<file path="config.mk">
export PLATFORM = ihp-sg13g2
export DESIGN_NAME = board_sweep_ctrl
export DESIGN_NICKNAME = d
export VERILOG_FILES = /design/src/rtl/board_sweep_ctrl.sv
export SDC_FILE = /design/constraint.sdc
export NUM_CORES = 1
export LEC_CHECK = 0
export ABC_AREA = 0
export BUFFER_PORTS_ARGS = -buffer_cell sg13g2_buf_2
export CAP_MARGIN = 5
export CORE_MARGIN = 20
export CORE_UTILIZATION = 40
export CTS_CLUSTER_DIAMETER = 50
export CTS_CLUSTER_SIZE = 4
export DETAILED_ROUTE_END_ITERATION = 16
export GPL_TIMING_DRIVEN = 0
export PLACE_DENSITY_LB_ADDON = 0.08
export SYNTH_ARGS = -nofsm -noshare
export SYNTH_HDL_FRONTEND = slang
export SYNTH_SLANG_ARGS = --single-unit
</file>
<file path="constraint.sdc">
create_clock -name CLK -period 1.3 [get_ports CLK]
set_clock_uncertainty 0.15 [all_clocks]
set_input_delay 0.26 -clock CLK [delete_from_list [all_inputs] [get_ports CLK]]
set_output_delay 0.26 -clock CLK [all_outputs]
set_load 0.01 [all_outputs]
</file>
<file path="src/rtl/board_sweep_ctrl.sv">
// board_sweep_ctrl: drives every SW_W-bit switch pattern (binary or Gray order)
// into a combinational board design, waits SETTLE cycles, captures the packed
// response and streams one (index, response) record per pattern over valid/ready.
// Optional response signature: define SWEEP_MISR_EN to add the SIG port and a
// 32-bit MISR over every accepted record.
module board_sweep_ctrl #(
  parameter int unsigned SW_W   = 6,
  parameter int unsigned OUT_W  = 48,
  parameter int unsigned SETTLE = 1
) (
  input  logic             CLK,
  input  logic             RST,
  input  logic             START,
  input  logic             MODE,
  output logic             BUSY,
  output logic             DONE,
  output logic [SW_W-1:0]  SW,
  input  logic [OUT_W-1:0] RESP,
  output logic             REC_VALID,
  input  logic             REC_READY,
  output logic [SW_W-1:0]  REC_IDX,
  output logic [OUT_W-1:0] REC_DATA
`ifdef SWEEP_MISR_EN
  ,
  output logic [31:0]      SIG
`endif
);

  localparam int unsigned IDX_W = SW_W + 1;
  localparam int unsigned CNT_W = (SETTLE < 2) ? 1 : $clog2(SETTLE + 1);
  localparam logic [IDX_W-1:0] LAST_IDX = {1'b0, {SW_W{1'b1}}};
  localparam logic [CNT_W-1:0] CNT_LOAD = CNT_W'(SETTLE);
  localparam logic [CNT_W-1:0] CNT_ONE  = CNT_W'(1);

  typedef enum logic [1:0] {
    ST_IDLE,
    ST_DRIVE,
    ST_EMIT,
    ST_FINISH
  } state_t;

  // Sweep order: plain index, or reflected Gray code of the index.
  function automatic logic [SW_W-1:0] pat(input logic [SW_W-1:0] i, input logic gray);
    pat = gray ? (i ^ (i >> 1)) : i;
  endfunction

  state_t             state_q,     state_d;
  logic [IDX_W-1:0]   idx_q,       idx_d;
  logic [CNT_W-1:0]   cnt_q,       cnt_d;
  logic               mode_q,      mode_d;
  logic               busy_q,      busy_d;
  logic               done_q,      done_d;
  logic [SW_W-1:0]    sw_q,        sw_d;
  logic               rec_valid_q, rec_valid_d;
  logic [SW_W-1:0]    rec_idx_q,   rec_idx_d;
  logic [OUT_W-1:0]   rec_data_q,  rec_data_d;
  logic [IDX_W-1:0]   idx_inc;

  assign idx_inc = idx_q + IDX_W'(1);

`ifdef SWEEP_MISR_EN
  localparam int unsigned NSLICE = (OUT_W + 31) / 32;
  localparam int unsigned PAD_W  = NSLICE * 32;
  localparam logic [31:0] MISR_POLY = 32'h04C1_1DB7;
  localparam logic [31:0] MISR_SEED = 32'hFFFF_FFFF;

  logic [31:0] sig_q, sig_d;

  // XOR of all 32-bit slices of the record, top slice zero-padded.
  function automatic logic [31:0] fold(input logic [OUT_W-1:0] d);
    logic [PAD_W-1:0] p;
    p    = PAD_W'(d);
    fold = '0;
    for (int unsigned k = 0; k < NSLICE; k++) begin
      fold = fold ^ p[k*32 +: 32];
    end
  endfunction
`endif

  // Next-state and next-output decode for the sweep sequencer.
  always_comb begin
    state_d     = state_q;
    idx_d       = idx_q;
    cnt_d       = cnt_q;
    mode_d      = mode_q;
    busy_d      = busy_q;
    done_d      = 1'b0;
    sw_d        = sw_q;
    rec_valid_d = rec_valid_q;
    rec_idx_d   = rec_idx_q;
    rec_data_d  = rec_data_q;
`ifdef SWEEP_MISR_EN
    sig_d       = sig_q;
`endif
    unique case (state_q)
      ST_IDLE: begin
        if (START) begin
          idx_d   = '0;
          sw_d    = pat('0, MODE);
          mode_d  = MODE;
          cnt_d   = CNT_LOAD;
          busy_d  = 1'b1;
          state_d = ST_DRIVE;
`ifdef SWEEP_MISR_EN
          sig_d   = MISR_SEED;
`endif
        end
      end
      ST_DRIVE: begin
        // Capture on the edge where the settle count reaches zero.
        if (cnt_q == CNT_ONE) begin
          cnt_d       = '0;
          rec_data_d  = RESP;
          rec_idx_d   = idx_q[SW_W-1:0];
          rec_valid_d = 1'b1;
          state_d     = ST_EMIT;
        end else begin
          cnt_d = cnt_q - CNT_ONE;
        end
      end
      ST_EMIT: begin
        if (REC_READY) begin
          rec_valid_d = 1'b0;
`ifdef SWEEP_MISR_EN
          sig_d = {sig_q[30:0], 1'b0} ^ (sig_q[31] ? MISR_POLY : 32'h0) ^ fold(rec_data_q);
`endif
          if (idx_q == LAST_IDX) begin
            sw_d    = '0;
            busy_d  = 1'b0;
            done_d  = 1'b1;
            state_d = ST_FINISH;
          end else begin
            idx_d   = idx_inc;
            sw_d    = pat(idx_inc[SW_W-1:0], mode_q);
            cnt_d   = CNT_LOAD;
            state_d = ST_DRIVE;
          end
        end
      end
      ST_FINISH: begin
        state_d = ST_IDLE;
      end
      default: begin
        state_d = ST_IDLE;
      end
    endcase
  end

  // State and output registers, synchronous active-high reset.
  always_ff @(posedge CLK) begin
    if (RST) begin
      state_q     <= ST_IDLE;
      idx_q       <= '0;
      cnt_q       <= '0;
      mode_q      <= 1'b0;
      busy_q      <= 1'b0;
      done_q      <= 1'b0;
      sw_q        <= '0;
      rec_valid_q <= 1'b0;
      rec_idx_q   <= '0;
      rec_data_q  <= '0;
`ifdef SWEEP_MISR_EN
      sig_q       <= MISR_SEED;
`endif
    end else begin
      state_q     <= state_d;
      idx_q       <= idx_d;
      cnt_q       <= cnt_d;
      mode_q      <= mode_d;
      busy_q      <= busy_d;
      done_q      <= done_d;
      sw_q        <= sw_d;
      rec_valid_q <= rec_valid_d;
      rec_idx_q   <= rec_idx_d;
      rec_data_q  <= rec_data_d;
`ifdef SWEEP_MISR_EN
      sig_q       <= sig_d;
`endif
    end
  end

  assign BUSY      = busy_q;
  assign DONE      = done_q;
  assign SW        = sw_q;
  assign REC_VALID = rec_valid_q;
  assign REC_IDX   = rec_idx_q;
  assign REC_DATA  = rec_data_q;
`ifdef SWEEP_MISR_EN
  assign SIG       = sig_q;
`endif

endmodule

</file>
# Word-level counts from Yosys, hierarchy flattened
# Index checks and enable logic that the tools add are counted.
totals:
  ram_bits: 0
  latch_bits: 0
  romBits: 0
  output_inout_bits: 63
  input_bits: 53
  n_memories: 0
  elab_cells: 63
  register_bits: 74
classes:
  n_reduce_logical: 13
  add_sub_neg: 2
  bitwise_logic: 3
  shifts: 0
  mul: 0
  n_lt_le_gt_ge: 0
  muxes: 26
  div_mod_pow: 0
  eq_ne: 9
ops:
  columns: ["operator", "count"]
  rows:
  - ["$mux W6", 4]
  - ["$mux W7", 3]
  - ["$pmux W7 S2", 1]
  - ["$pmux W6 S2", 1]
  - ["$reduce_and A4 Y1", 3]
  - ["$ne A2 B2 Y1 const B", 5]
  - ["$mux W1", 9]
  - ["$reduce_and A3 Y1", 3]
  - ["$mux W2", 4]
  - ["$pmux W2 S4", 1]
  - ["$add A7 B1 Y7 const B", 1]
  - ["$eq A7 B6 Y1 const B", 1]
  - ["$xor A6 B5 Y6", 1]
  - ["$eq A2 B2 Y1 const B", 2]
  - ["$pmux W1 S2", 2]
  - ["$reduce_and A2 Y1", 2]
  - ["$reduce_bool A2 Y1", 2]
  - ["$pmux W1 S3", 1]
  - ["$reduce_bool A3 Y1", 1]
  - ["$reduce_or A3 Y1", 1]
  - ["$eq A2 B1 Y1 const B", 1]
  - ["$logic_not A2 Y1", 1]
  - ["$not A1 Y1", 2]
  - ["$sub A1 B1 Y1 const B", 1]

# Longest topological paths before layout
# Gate-level depths: netlist of run 1.
depth:
  depth_word: 6
  ltp_mapped: 6
  mapped_depth_nobuf: 4

# Least setup slack after synthesis of run 1
# Ideal clock, no wire load.
synth_path:
  kind: "reg2reg"
  startpoint: "reg state_q[0]"
  endpoint: "reg rec_idx_q[4] (netlist: REC_IDX[4])"
  synth_period_minus_slack_ns: 1.049
  path_buffers: 2
  setup_ns: 0.126
  stages_incl_launch_ff: 7
  arrival_ns: 0.772
  slack_ns: 0.251
  required_time_ns: 1.024
  cell_sequence: "dfrbpq_1 > nor2b_1 > and2_1 > buf_8 > buf_8 > nand2_1 > a21oi_1"
synth_via:
  elab_chain_cells: 2
synth_lines:
  columns: ["item", "line_no", "text"]
  rows:
  - ["start, declared", "47", "state_t state_q, state_d;"]
  - ["start signal, assigned", "166", "state_q <= state_d;"]
  - ["$eq A2 B1 Y1", "95", "unique case (state_q)"]
  - ["$reduce_and A2 Y1 (no source line)", null, null]
  - ["end signal, assigned", "174", "rec_idx_q <= rec_idx_d;"]
  - ["end, declared", "55", "logic [SW_W-1:0] rec_idx_q, rec_idx_d;"]
# Every way passes these cells.
# A chain may end at the register's enable or synchronous reset.

# Final worst setup path of run 1
layout_path:
  startpoint: "reg state_q[0]"
  endpoint: "reg rec_data_q[25] (netlist: REC_DATA[25])"
layout_via:
  elab_chain_cells: 2
layout_lines:
  columns: ["item", "line_no", "text"]
  rows:
  - ["$eq A2 B1 Y1", "95", null]
  - ["$reduce_and A2 Y1 (no source line)", null, null]
  - ["end signal, assigned", "175", "rec_data_q <= rec_data_d;"]
  - ["end, declared", "56", "logic [OUT_W-1:0] rec_data_q, rec_data_d;"]
# Every way passes these cells.

==> impl_metrics.yaml, run 1 <==
cts:
  tritoncts: "built"
  clock_latency_ns: 0.34
  cts_buffers: 17
  cts_buffer_depth: 2
  clkSlewWorstSetupHoldPaths_ns: 0.03
  cts_sinks: 74
  clockRootBuffer: "buf_4"
  htreeDepth: 4
pwr:
  pwr-share-comb_pct: 9.3
  leakage_nw: 427
  p_total_mw: 5.26
  p_int_mw: 4.38
  switchingPower_mw: 0.881
  vdd_drop_max_mv: 10.8
  pwr-share-clk_pct: 29.9
  power_density_nw_per_um2: 555
  sw_frac_of_total_pct: 16.7
  pwr-share-seq_pct: 60.9
synthesis:
  yosysTopAreaCell: "dfrbpq_1"
  synth.area.top_cells: "dfrbpq_1 57%, nand2_1 13%, a21oi_1 9.9%"
  synth_seq_cells: 74
  yosysMostFrequentCell: "nand2_1"
  postSynthCellCount: 370
  ys_seq_area_share_pct: 57.1
  synthFlopType: "dfrbpq_1"
  synth_area_sq_um: 6350
  synth_common_cells: "116 x nand2_1, 74 x dfrbpq_1, 69 x a21oi_1"
  yosys.cell_types.count: 31
  avgSynthCellArea_sq_um: 17.2
  netlist.area_leader.share_pct: 57.1
  yosys_warnings: 1
placed_design:
  io_buffers: 115
  placed_area_sq_um: 8120
  gp_congestion: 0.565
  dp_cells: 585
  hpwl_um: 11900
final_layout:
  drive_above_1_share_pct: 26.7
  finalInstanceArea_sq_um: 9490
  n_antenna_cell: 0
  fin_util_pct: 62.4
  final_cells: 662
  synthToLayoutAreaGrowth_pct: 49.4
  fin_nets: 711
outcome:
  status: "finished with violations"
  violations: "fanout limit"
sta:
  setup_viol_count_final: 0
  slew_headroom_pct: 87.9
  setup_tns_ns: 0
  finalCritPeriodShare_pct: 97.8
  drv_fanout: 1
  finalHoldViolations: 0
  maxSlewViolCount: 0
  rsz0062_at_grt: "yes"
  max_freq_mhz: 786
  finalCriticalPeriod_ns: 1.27
  worst_pin_slew_ns: 0.303
detailed_routing:
  drc: 0
  firstDrtPassIters: 4
  finalWirelength_um: 15600
  drtIter0Drc: 127
  vias: 3360
  vias_per_cell: 5.08
  antenna_left: 0
  wl_per_cell_um: 23.5
worst_hold_path:
  min-delay-path-class: "input port to flop"
  min_from: "RST"
die:
  coreArea_sq_um: 15200
  die_h_um: 166
  num_rows: 32
  ios: 116
  die-width_um: 166
  dieArea_sq_um: 27600
  n_tap_cell: 0
  start_util_pct: 41.8
critical_path:
  crit_fanout: 8
  reg2reg_from: "state_q[0]$_SDFFE_PP0P_"
  critPathLaunchType: "flop"
  crit_type: "flop to flop"
  critPathRequiredTime_ns: 1.34
  crit_path_end_kind: "flop"
  startpoint: "state_q[0]$_SDFFE_PP0P_"
  worstPathArrival_ns: 1.31
run:
  cap_violations: 0
grt:
  grt_max_degree: 17
  grt-ovfl-total: 0
  grt_usage_pct: 7.62
  grt_pass1_vias: 3504
  antenna_found_initial: 0
  grt_pass1_wl_um: 23800
## metal layers
metal | track usage (%) | routed length (um)
Metal4 | 0 | 258
Metal5 | 0 | 12
Metal2 | 19.0 | 8440
Metal3 | 12.2 | 6880
## flip-flops by register name (all words and copies together), names as in the netlist
name,flops
mode_q,1
SW,6
state_q,2
DONE,1
cnt_q,1
REC_IDX,6
REC_DATA,48
REC_VALID,1
BUSY,1
idx_q,7
## final cells by class
class / count / area, sq um
tie: 74 / 537
fill: 787 / 5720
clock buffer: 17 / 392
buffer: 28 / 401
timing repair buffer: 196 / 2160
clock inverter: 6 / 32.7
inverter: 3 / 16.3
sequential: 74 / 3630
multi-input combinational: 264 / 2320
## power groups by stage
stage,Sequential (mW),Clock [mW],Combinational [mW]
after floorplan,3.24,0,0.183
after global placement,3.23,0,0.345
after detailed placement,3.24,0,0.371
after CTS,3.20,1.61,0.474
after global routing,3.21,1.69,0.532
final,3.20,1.57,0.487
## cell usage in the layout, fill, tap and decap left out, types with 2 or more instances in the layout
| master | instances |
|---|---|
| a21oi_1 | 69 |
| a21o_1 | 3 |
| and2_1 | 6 |
| tiehi | 74 |
| nand3_1 | 7 |
| nand2_1 | 115 |
| inv_1 | 9 |
| o21ai_1 | 14 |
| or2_1 | 3 |
| buf_8 | 28 |
| a221oi_1 | 4 |
| dlygate4sd3_1 | 49 |
| dfrbpq_2 | 3 |
| mux2_1 | 2 |
| dfrbpq_1 | 71 |
| buf_4 | 11 |
| buf_1 | 28 |
| nand2b_1 | 6 |
| nand4_1 | 3 |
| or3_1 | 2 |
| nor2_1 | 3 |
| nor2b_2 | 3 |
| or2_2 | 2 |
| nand3b_1 | 6 |
| nor3_1 | 8 |
| buf_2 | 125 |
## repair_timing
action / in CTS / in global routing
setup buffers: 0 / 5
hold buffers: 49 / 0
endpoints found under the hold margin: 49 / 0
pin swaps: 0 / 2
resized for setup: 23 / 10
setup endpoints to repair: 64 / 54
## logic make-up (layout without fill, tap and decap cells)
family | Yosys count | after routing | share of synthesized area [%]
compound gates | 90 | 90 | 13.4
xor+xnor | 2 | 2 | 0.457
buf+inv | 31 | 250 | 6.57
flops | 74 | 74 | 57.1
mux | 2 | 2 | 0.571
other cells | 1 | 74 | 0.114
simple gates | 170 | 170 | 21.9
## path summary, 6_finish.rpt
| kind | end | slack, ns | cells after the start |
|---|---|---|---|
| worst max-delay path | REC_DATA[25]$_SDFFE_PP0P_ | 0.03 | 8 |
| worst min-delay path | SW[2]$_SDFFE_PP0P_ | 0.03 | 4 |
| worst max register to register | REC_DATA[25]$_SDFFE_PP0P_ | 0.03 | 8 |
| worst min register to register | idx_q[6]$_SDFFE_PP0P_ | 0.14 | 2 |
## through the flow
| stage | hold slack [ns] | setup WS [ns] |
|---|---|---|
| 2_1_floorplan | 0.112 | 0.251 |
| 3_3_place_gp | 0.126 | -0.107 |
| 3_5_place_dp | 0.133 | -0.401 |
| 4_1_cts | 0.0213 | 0.00395 |
| 5_1_grt | 0.0144 | -0.0241 |
| 6_report | 0.0286 | 0.0283 |
## critical path, cell delays in order (launching register included)
cell	delay [ns]
dfrbpq_2	0.21
nor2b_2	0.13
and2_1	0.12
buf_8	0.08
buf_8	0.09
buf_8	0.08
buf_4	0.10
nand2_1	0.07
a21oi_1	0.11
(Power assumes the default switching activity.)
==> inputs of run 2 (changes only) <==
GPL_TIMING_DRIVEN = unset   (was 0)
==> run 2 against run 1 <==
  * The flow still finishes with violations (fanout limit)
  * Non-clock buffer count down 6
  * Utilization down 1.5 points
  * Setup slack better by 0.073 ns
  * Cell area down 2.4%
  * Sequential share of layout area up 0.90 points
  * Clock-buffer cell count unchanged
  * Critical path depth down 4
  * Die area unchanged
  * Sequential cell count unchanged
  * First-iteration DRC count up 20%
  * Critical path type unchanged
==> impl_metrics.yaml, run 2 (synthesis gave the netlist of run 1 again) <==
grt:
  grt_max_degree: 17
  grt_pass1_wl_um: 22800
  grt_usage_pct: 7.25
  antenna_found_initial: 0
  grt_pass1_vias: 3499
  grt-ovfl-total: 0
final_layout:
  finalInstanceArea_sq_um: 9260
  largest_reg_flops: 48
  final_cells: 656
  multi_input_area_sq_um: 2310
  drive_above_1_share_pct: 23.3
  n_antenna_cell: 0
  regArea_sq_um: 3630
  fillers: 805
  fin_nets: 705
  layout_common_cells: "122 x buf_2, 115 x nand2_1, 74 x dfrbpq_1, 74 x tiehi, 69 x a21oi_1"
  final_common_cell: "buf_2"
  synthToLayoutAreaGrowth_pct: 45.7
sta:
  worst_pin_slew_ns: 0.252
  slew_headroom_pct: 90.0
  finalHoldViolations: 0
  setup_viol_count_final: 0
  drv_fanout: 1
  finalCritPeriodShare_pct: 92.2
  maxSlewViolCount: 0
  worst_slack_ns: 0.101
  rsz0062_at_grt: "yes"
  max_freq_mhz: 834
  finalCriticalPeriod_ns: 1.20
detailed_routing:
  wl_metal4_um: 142
  firstDrtPassIters: 4
  drtIter0Drc: 152
  vias_per_cell: 5.02
  vias: 3296
  finalWirelength_um: 14500
  dr_wl_metal3_um: 6480
  wl_per_cell_um: 22.2
  drc: 0
  wl_metal2_um: 7920
  antenna_left: 0
cts:
  htreeDepth: 4
  cts_sinks: 74
  cts_setup_buffers: 0
  cts_buffers: 17
  clock_latency_ns: 0.33
  tritoncts: "built"
  clockRootBuffer: "buf_4"
  cts_buffer_depth: 2
  clkSlewWorstSetupHoldPaths_ns: 0.03
placed_design:
  io_buffers: 115
  dp_cells: 584
  gp_congestion: 0.561
  dp_slack_ns: 0.0246
  placed_area_sq_um: 8020
  hpwl_um: 11100
run:
  cap_violations: 0
die:
  die-width_um: 166
  num_rows: 32
  coreArea_sq_um: 15200
  n_tap_cell: 0
  ios: 116
  start_util_pct: 41.8
  die_h_um: 166
  dieArea_sq_um: 27600
critical_path:
  worstPathArrival_ns: 1.23
  crit_type: "flop to flop"
  reg2reg_from: "idx_q[1]$_SDFFE_PP0P_"
  critPathLaunchType: "flop"
  crit_fanout: 4
  crit_path_end_kind: "flop"
  critPathRequiredTime_ns: 1.33
  r2r_end: "BUSY$_SDFFE_PP0P_"
  worstRegToRegCells: 4
  reg2reg_slack_ns: 0.10
worst_hold_path:
  whs_path_depth: 3
  min_from: "RST"
  min-delay-path-class: "input port to flop"
  hold-path-endpoint: "idx_q[2]$_SDFFE_PP0P_"
outcome:
  status: "finished with violations"
  violations: "fanout limit"
pwr:
  vdd_drop_max_mv: 16.3
  p_total_mw: 5.20
  leakage_nw: 432
  power_density_nw_per_um2: 562
==> run 2: changes by cell type in the layout (fill, tap and decap cells not counted) <==
cell      delta
buf_1       +12
buf_4        -8
buf_8        -7
buf_2        -3
dfrbpq_1     +3
dfrbpq_2     -3
and3_1       +1
and3_2       -1
and4_1       +1
and4_2       -1
nor2_1       +1
nor2_2       -1
==> run 2: worst max path at each step <==
| stage | from | to | cells past startpoint |
|---|---|---|---|
| 6_report | idx_q[1]$_SDFFE_PP0P_ | BUSY$_SDFFE_PP0P_ | 4 |
| 5_1_grt | idx_q[1]$_SDFFE_PP0P_ | idx_q[3]$_SDFFE_PP0P_ | 4 |
| 4_1_cts | state_q[1]$_SDFFE_PP0P_ | REC_DATA[12]$_SDFFE_PP0P_ | 6 |
| 3_5_place_dp | state_q[1]$_SDFFE_PP0P_ | REC_DATA[12]$_SDFFE_PP0P_ | 6 |
| 3_3_place_gp | state_q[1]$_SDFFE_PP0P_ | REC_DATA[40]$_SDFFE_PP0P_ | 6 |
| 2_1_floorplan | state_q[0]$_SDFFE_PP0P_ | REC_IDX[4]$_SDFFE_PP0P_ | 6 |
==> run 2: repair_timing <==
| action | in CTS | in global routing |
|---|---|---|
| setup endpoints to repair | 0 | 43 |
| endpoints found under the hold margin | 49 | 0 |
| hold buffers | 49 | 0 |
| resized for setup | 0 | 5 |
==> run 2: area by class of cell <==
| cell class | instances | area share, % |
|---|---|---|
| tie | 74 | 5.80 |
| multi-input combinational | 264 | 25.0 |
| clock inverter | 6 | 0.353 |
| timing repair buffer | 218 | 25.3 |
| sequential | 74 | 39.2 |
| inverter | 3 | 0.176 |
| clock buffer | 17 | 4.23 |
==> run 2: metrics by stage <==
stage | util (%) | hold WS [ns] | setup TNS [ns]
2_1_floorplan | - | 0.112 | 0
3_3_place_gp | 52.7 | 0.132 | 0
3_5_place_dp | 52.7 | 0.130 | 0
4_1_cts | 60.8 | 0.0166 | 0
5_1_grt | 60.9 | 0.0262 | -0.0121
6_report | 60.9 | 0.0316 | 0
==> run 2: worst max-delay path, stage by stage, from the launching register on <==
cell and delay (ns):
dfrbpq_1 0.20, nand4_1 0.25, nor2_1 0.21, o21ai_1 0.09, a221oi_1 0.15
==> run 2: layer usage <==
| layer | global-route usage, % | part of all wire (%) | vias to the layer above |
|---|---|---|---|
| Metal1 | - | - | 1793 |
| Metal2 | 18.4 | 54 | 1476 |
| Metal4 | 0 | 0.98 | 0 |
| Metal3 | 11.4 | 45 | 27 |
| Metal5 | 0 | 0 | - |
==> run 2: power by group <==
group / internal, mW / switching (mW)
Sequential: 3.18 / 0.0270
Combinational: 0.240 / 0.208
Clock: 0.940 / 0.611
==> inputs of run 3 (changes only) <==
--- a/config.mk
+++ b/config.mk
@@ -13,3 +13,3 @@
 export CTS_CLUSTER_DIAMETER = 50
-export CTS_CLUSTER_SIZE = 4
+export CTS_CLUSTER_SIZE = 7
 export DETAILED_ROUTE_END_ITERATION = 16
==> constraint.sdc (replaced) <==
create_clock -name CLK -period 1.3 [get_ports CLK]
set_clock_uncertainty 0.15 [all_clocks]
set_input_delay 0.065 -clock CLK [delete_from_list [all_inputs] [get_ports CLK]]
set_output_delay 0.065 -clock CLK [all_outputs]
set_load 0.01 [all_outputs]
==> run 3 against run 2 <==
  * Die area unchanged
  * Via count down 0.49%
  * Global-route usage decreased by 0.064 points
  * Fmax down 0.46%
  * Register-to-register slack is essentially flat
  * Utilization up 0.39 points
  * The flow still finishes with violations (fanout limit)
  * Clock-buffer cell count did not move
  * Largest cell class unchanged
  * Sequential share of layout area is 0.25 points lower
==> impl_metrics.yaml, run 3 (synthesis gave the netlist of run 1 again) <==
detailed_routing:
  wl_per_cell_um: 21.9
  wl_metal4_um: 133
  drtIter0Drc: 146
  wl_metal2_um: 7700
  antenna_left: 0
  dr_wl_metal3_um: 6570
  vias_per_cell: 4.98
  vias: 3280
  firstDrtPassIters: 4
  finalWirelength_um: 14400
  drc: 0
critical_path:
  path_buf_inv: 1
  path_cells: "mux2_1 -> nor2b_2 -> buf_2 -> o21ai_1 -> a221oi_1"
  crit_path_end_kind: "flop"
  worstPathArrival_ns: 1.23
  crit_type: "flop to flop"
  critPathRequiredTime_ns: 1.33
  max_stage_delay_ns: 0.28
  critPathLaunchType: "flop"
  crit_fanout: 8
  cp_slowest_cell: "dfrbpq_1"
  critical_path.top_delay_family: "flip-flops"
sta:
  worst_slack_ns: 0.0954
  maxSlewViolCount: 0
  setup_viol_count_final: 0
  rsz0062_at_grt: "no"
  whs_ns: 0.134
  drv_fanout: 1
  max_freq_mhz: 830
  finalCriticalPeriod_ns: 1.20
  slew_headroom_pct: 91.4
  setup_tns_ns: 0
  worst_pin_slew_ns: 0.217
  finalCritPeriodShare_pct: 92.7
  finalHoldViolations: 0
pwr:
  power_density_nw_per_um2: 559
  p_total_mw: 5.21
  leakage_nw: 429
  vdd_drop_max_mv: 7.74
grt:
  grt_pass1_vias: 3475
  grt_pass1_wl_um: 22700
  antenna_found_initial: 0
  grt_usage_pct: 7.19
  grt_max_degree: 17
  grt-ovfl-total: 0
cts:
  tritoncts: "built"
  cts_buffers: 17
  cts_buffer_depth: 2
  clkSlewWorstSetupHoldPaths_ns: 0.03
  clock_latency_ns: 0.33
  cts_sinks: 74
  htreeDepth: 4
  clockRootBuffer: "buf_4"
die:
  die_h_um: 166
  num_rows: 32
  coreArea_sq_um: 15200
  start_util_pct: 41.8
  dieArea_sq_um: 27600
  ios: 116
  die-width_um: 166
  n_tap_cell: 0
final_layout:
  synthToLayoutAreaGrowth_pct: 46.7
  largest_reg_flops: 48
  layout_common_cells: "123 x buf_2, 115 x nand2_1, 74 x dfrbpq_1, 74 x tiehi, 69 x a21oi_1"
  fin_util_pct: 61.3
  fin_nets: 707
  drive_above_1_share_pct: 23.9
  n_antenna_cell: 0
  final_common_cell: "buf_2"
  fillers: 803
placed_design:
  io_buffers: 115
  gp_congestion: 0.558
  hpwl_um: 10700
  dp_slack_ns: 0.0497
worst_hold_path:
  min-delay-path-class: "input port to flop"
outcome:
  status: "finished with violations"
  violations: "fanout limit"
run:
  cap_violations: 0
[run 3: worst register-to-register path, stage by stage (launching register included)]
cell	delay, ns
dfrbpq_1	0.28
mux2_1	0.17
nor2b_2	0.16
buf_2	0.12
o21ai_1	0.05
a221oi_1	0.14
[run 3: timing repair]
| item | in CTS | in global routing |
|---|---|---|
| endpoints found under the setup margin | 0 | 52 |
| resized for setup | 0 | 6 |
| hold buffers | 52 | 0 |
| endpoints found under the hold margin | 67 | 0 |
| setup buffers | 0 | 4 |
[run 3: path summary, 6_finish.rpt]
check	start	endpoint	slack, ns	depth (start not counted)
setup / recovery	state_q[1]$_SDFFE_PP0P_	BUSY$_SDFFE_PP0P_	0.1	5
hold / removal	RESP[1]	REC_DATA[1]$_SDFFE_PP0P_	0.13	4
setup reg to reg	state_q[1]$_SDFFE_PP0P_	BUSY$_SDFFE_PP0P_	0.1	5
hold reg to reg	SW[1]$_SDFFE_PP0P_	SW[1]$_SDFFE_PP0P_	0.14	2
[run 3: final cells by class]
type / count / area, sq um / share of cell area, %
clock buffers: 17 / 392 / 4.21
inverters: 3 / 16.3 / 0.175
multi-input cells: 264 / 2320 / 24.9
repair buffers: 220 / 2400 / 25.7
clock inverters: 6 / 32.7 / 0.350
flip-flops and latches: 74 / 3630 / 38.9
tie cells: 74 / 537 / 5.76
[run 3: through the flow]
step                      instances  instance area, sq um
after floorplan                 443                  6880
after global placement          579                  7990
after detailed placement        579                  7990
after CTS                       654                  9260
after global routing            658                  9320
final                           658                  9320
[run 3: per-layer routing]
metal,GRT usage [%],vias to the layer above,share of wire [%]
Metal3,11.5,31,46
Metal2,17.9,1460,53
Metal4,0,0,0.92
Metal1,-,1789,-
Metal5,0,-,0
[run 3: report_power, final]
part	total [mW]	switching (mW)	internal (mW)
combinational	0.456	0.209	0.247
sequential	3.20	0.0281	3.18
clock	1.55	0.610	0.940
total	5.21	0.847	4.36
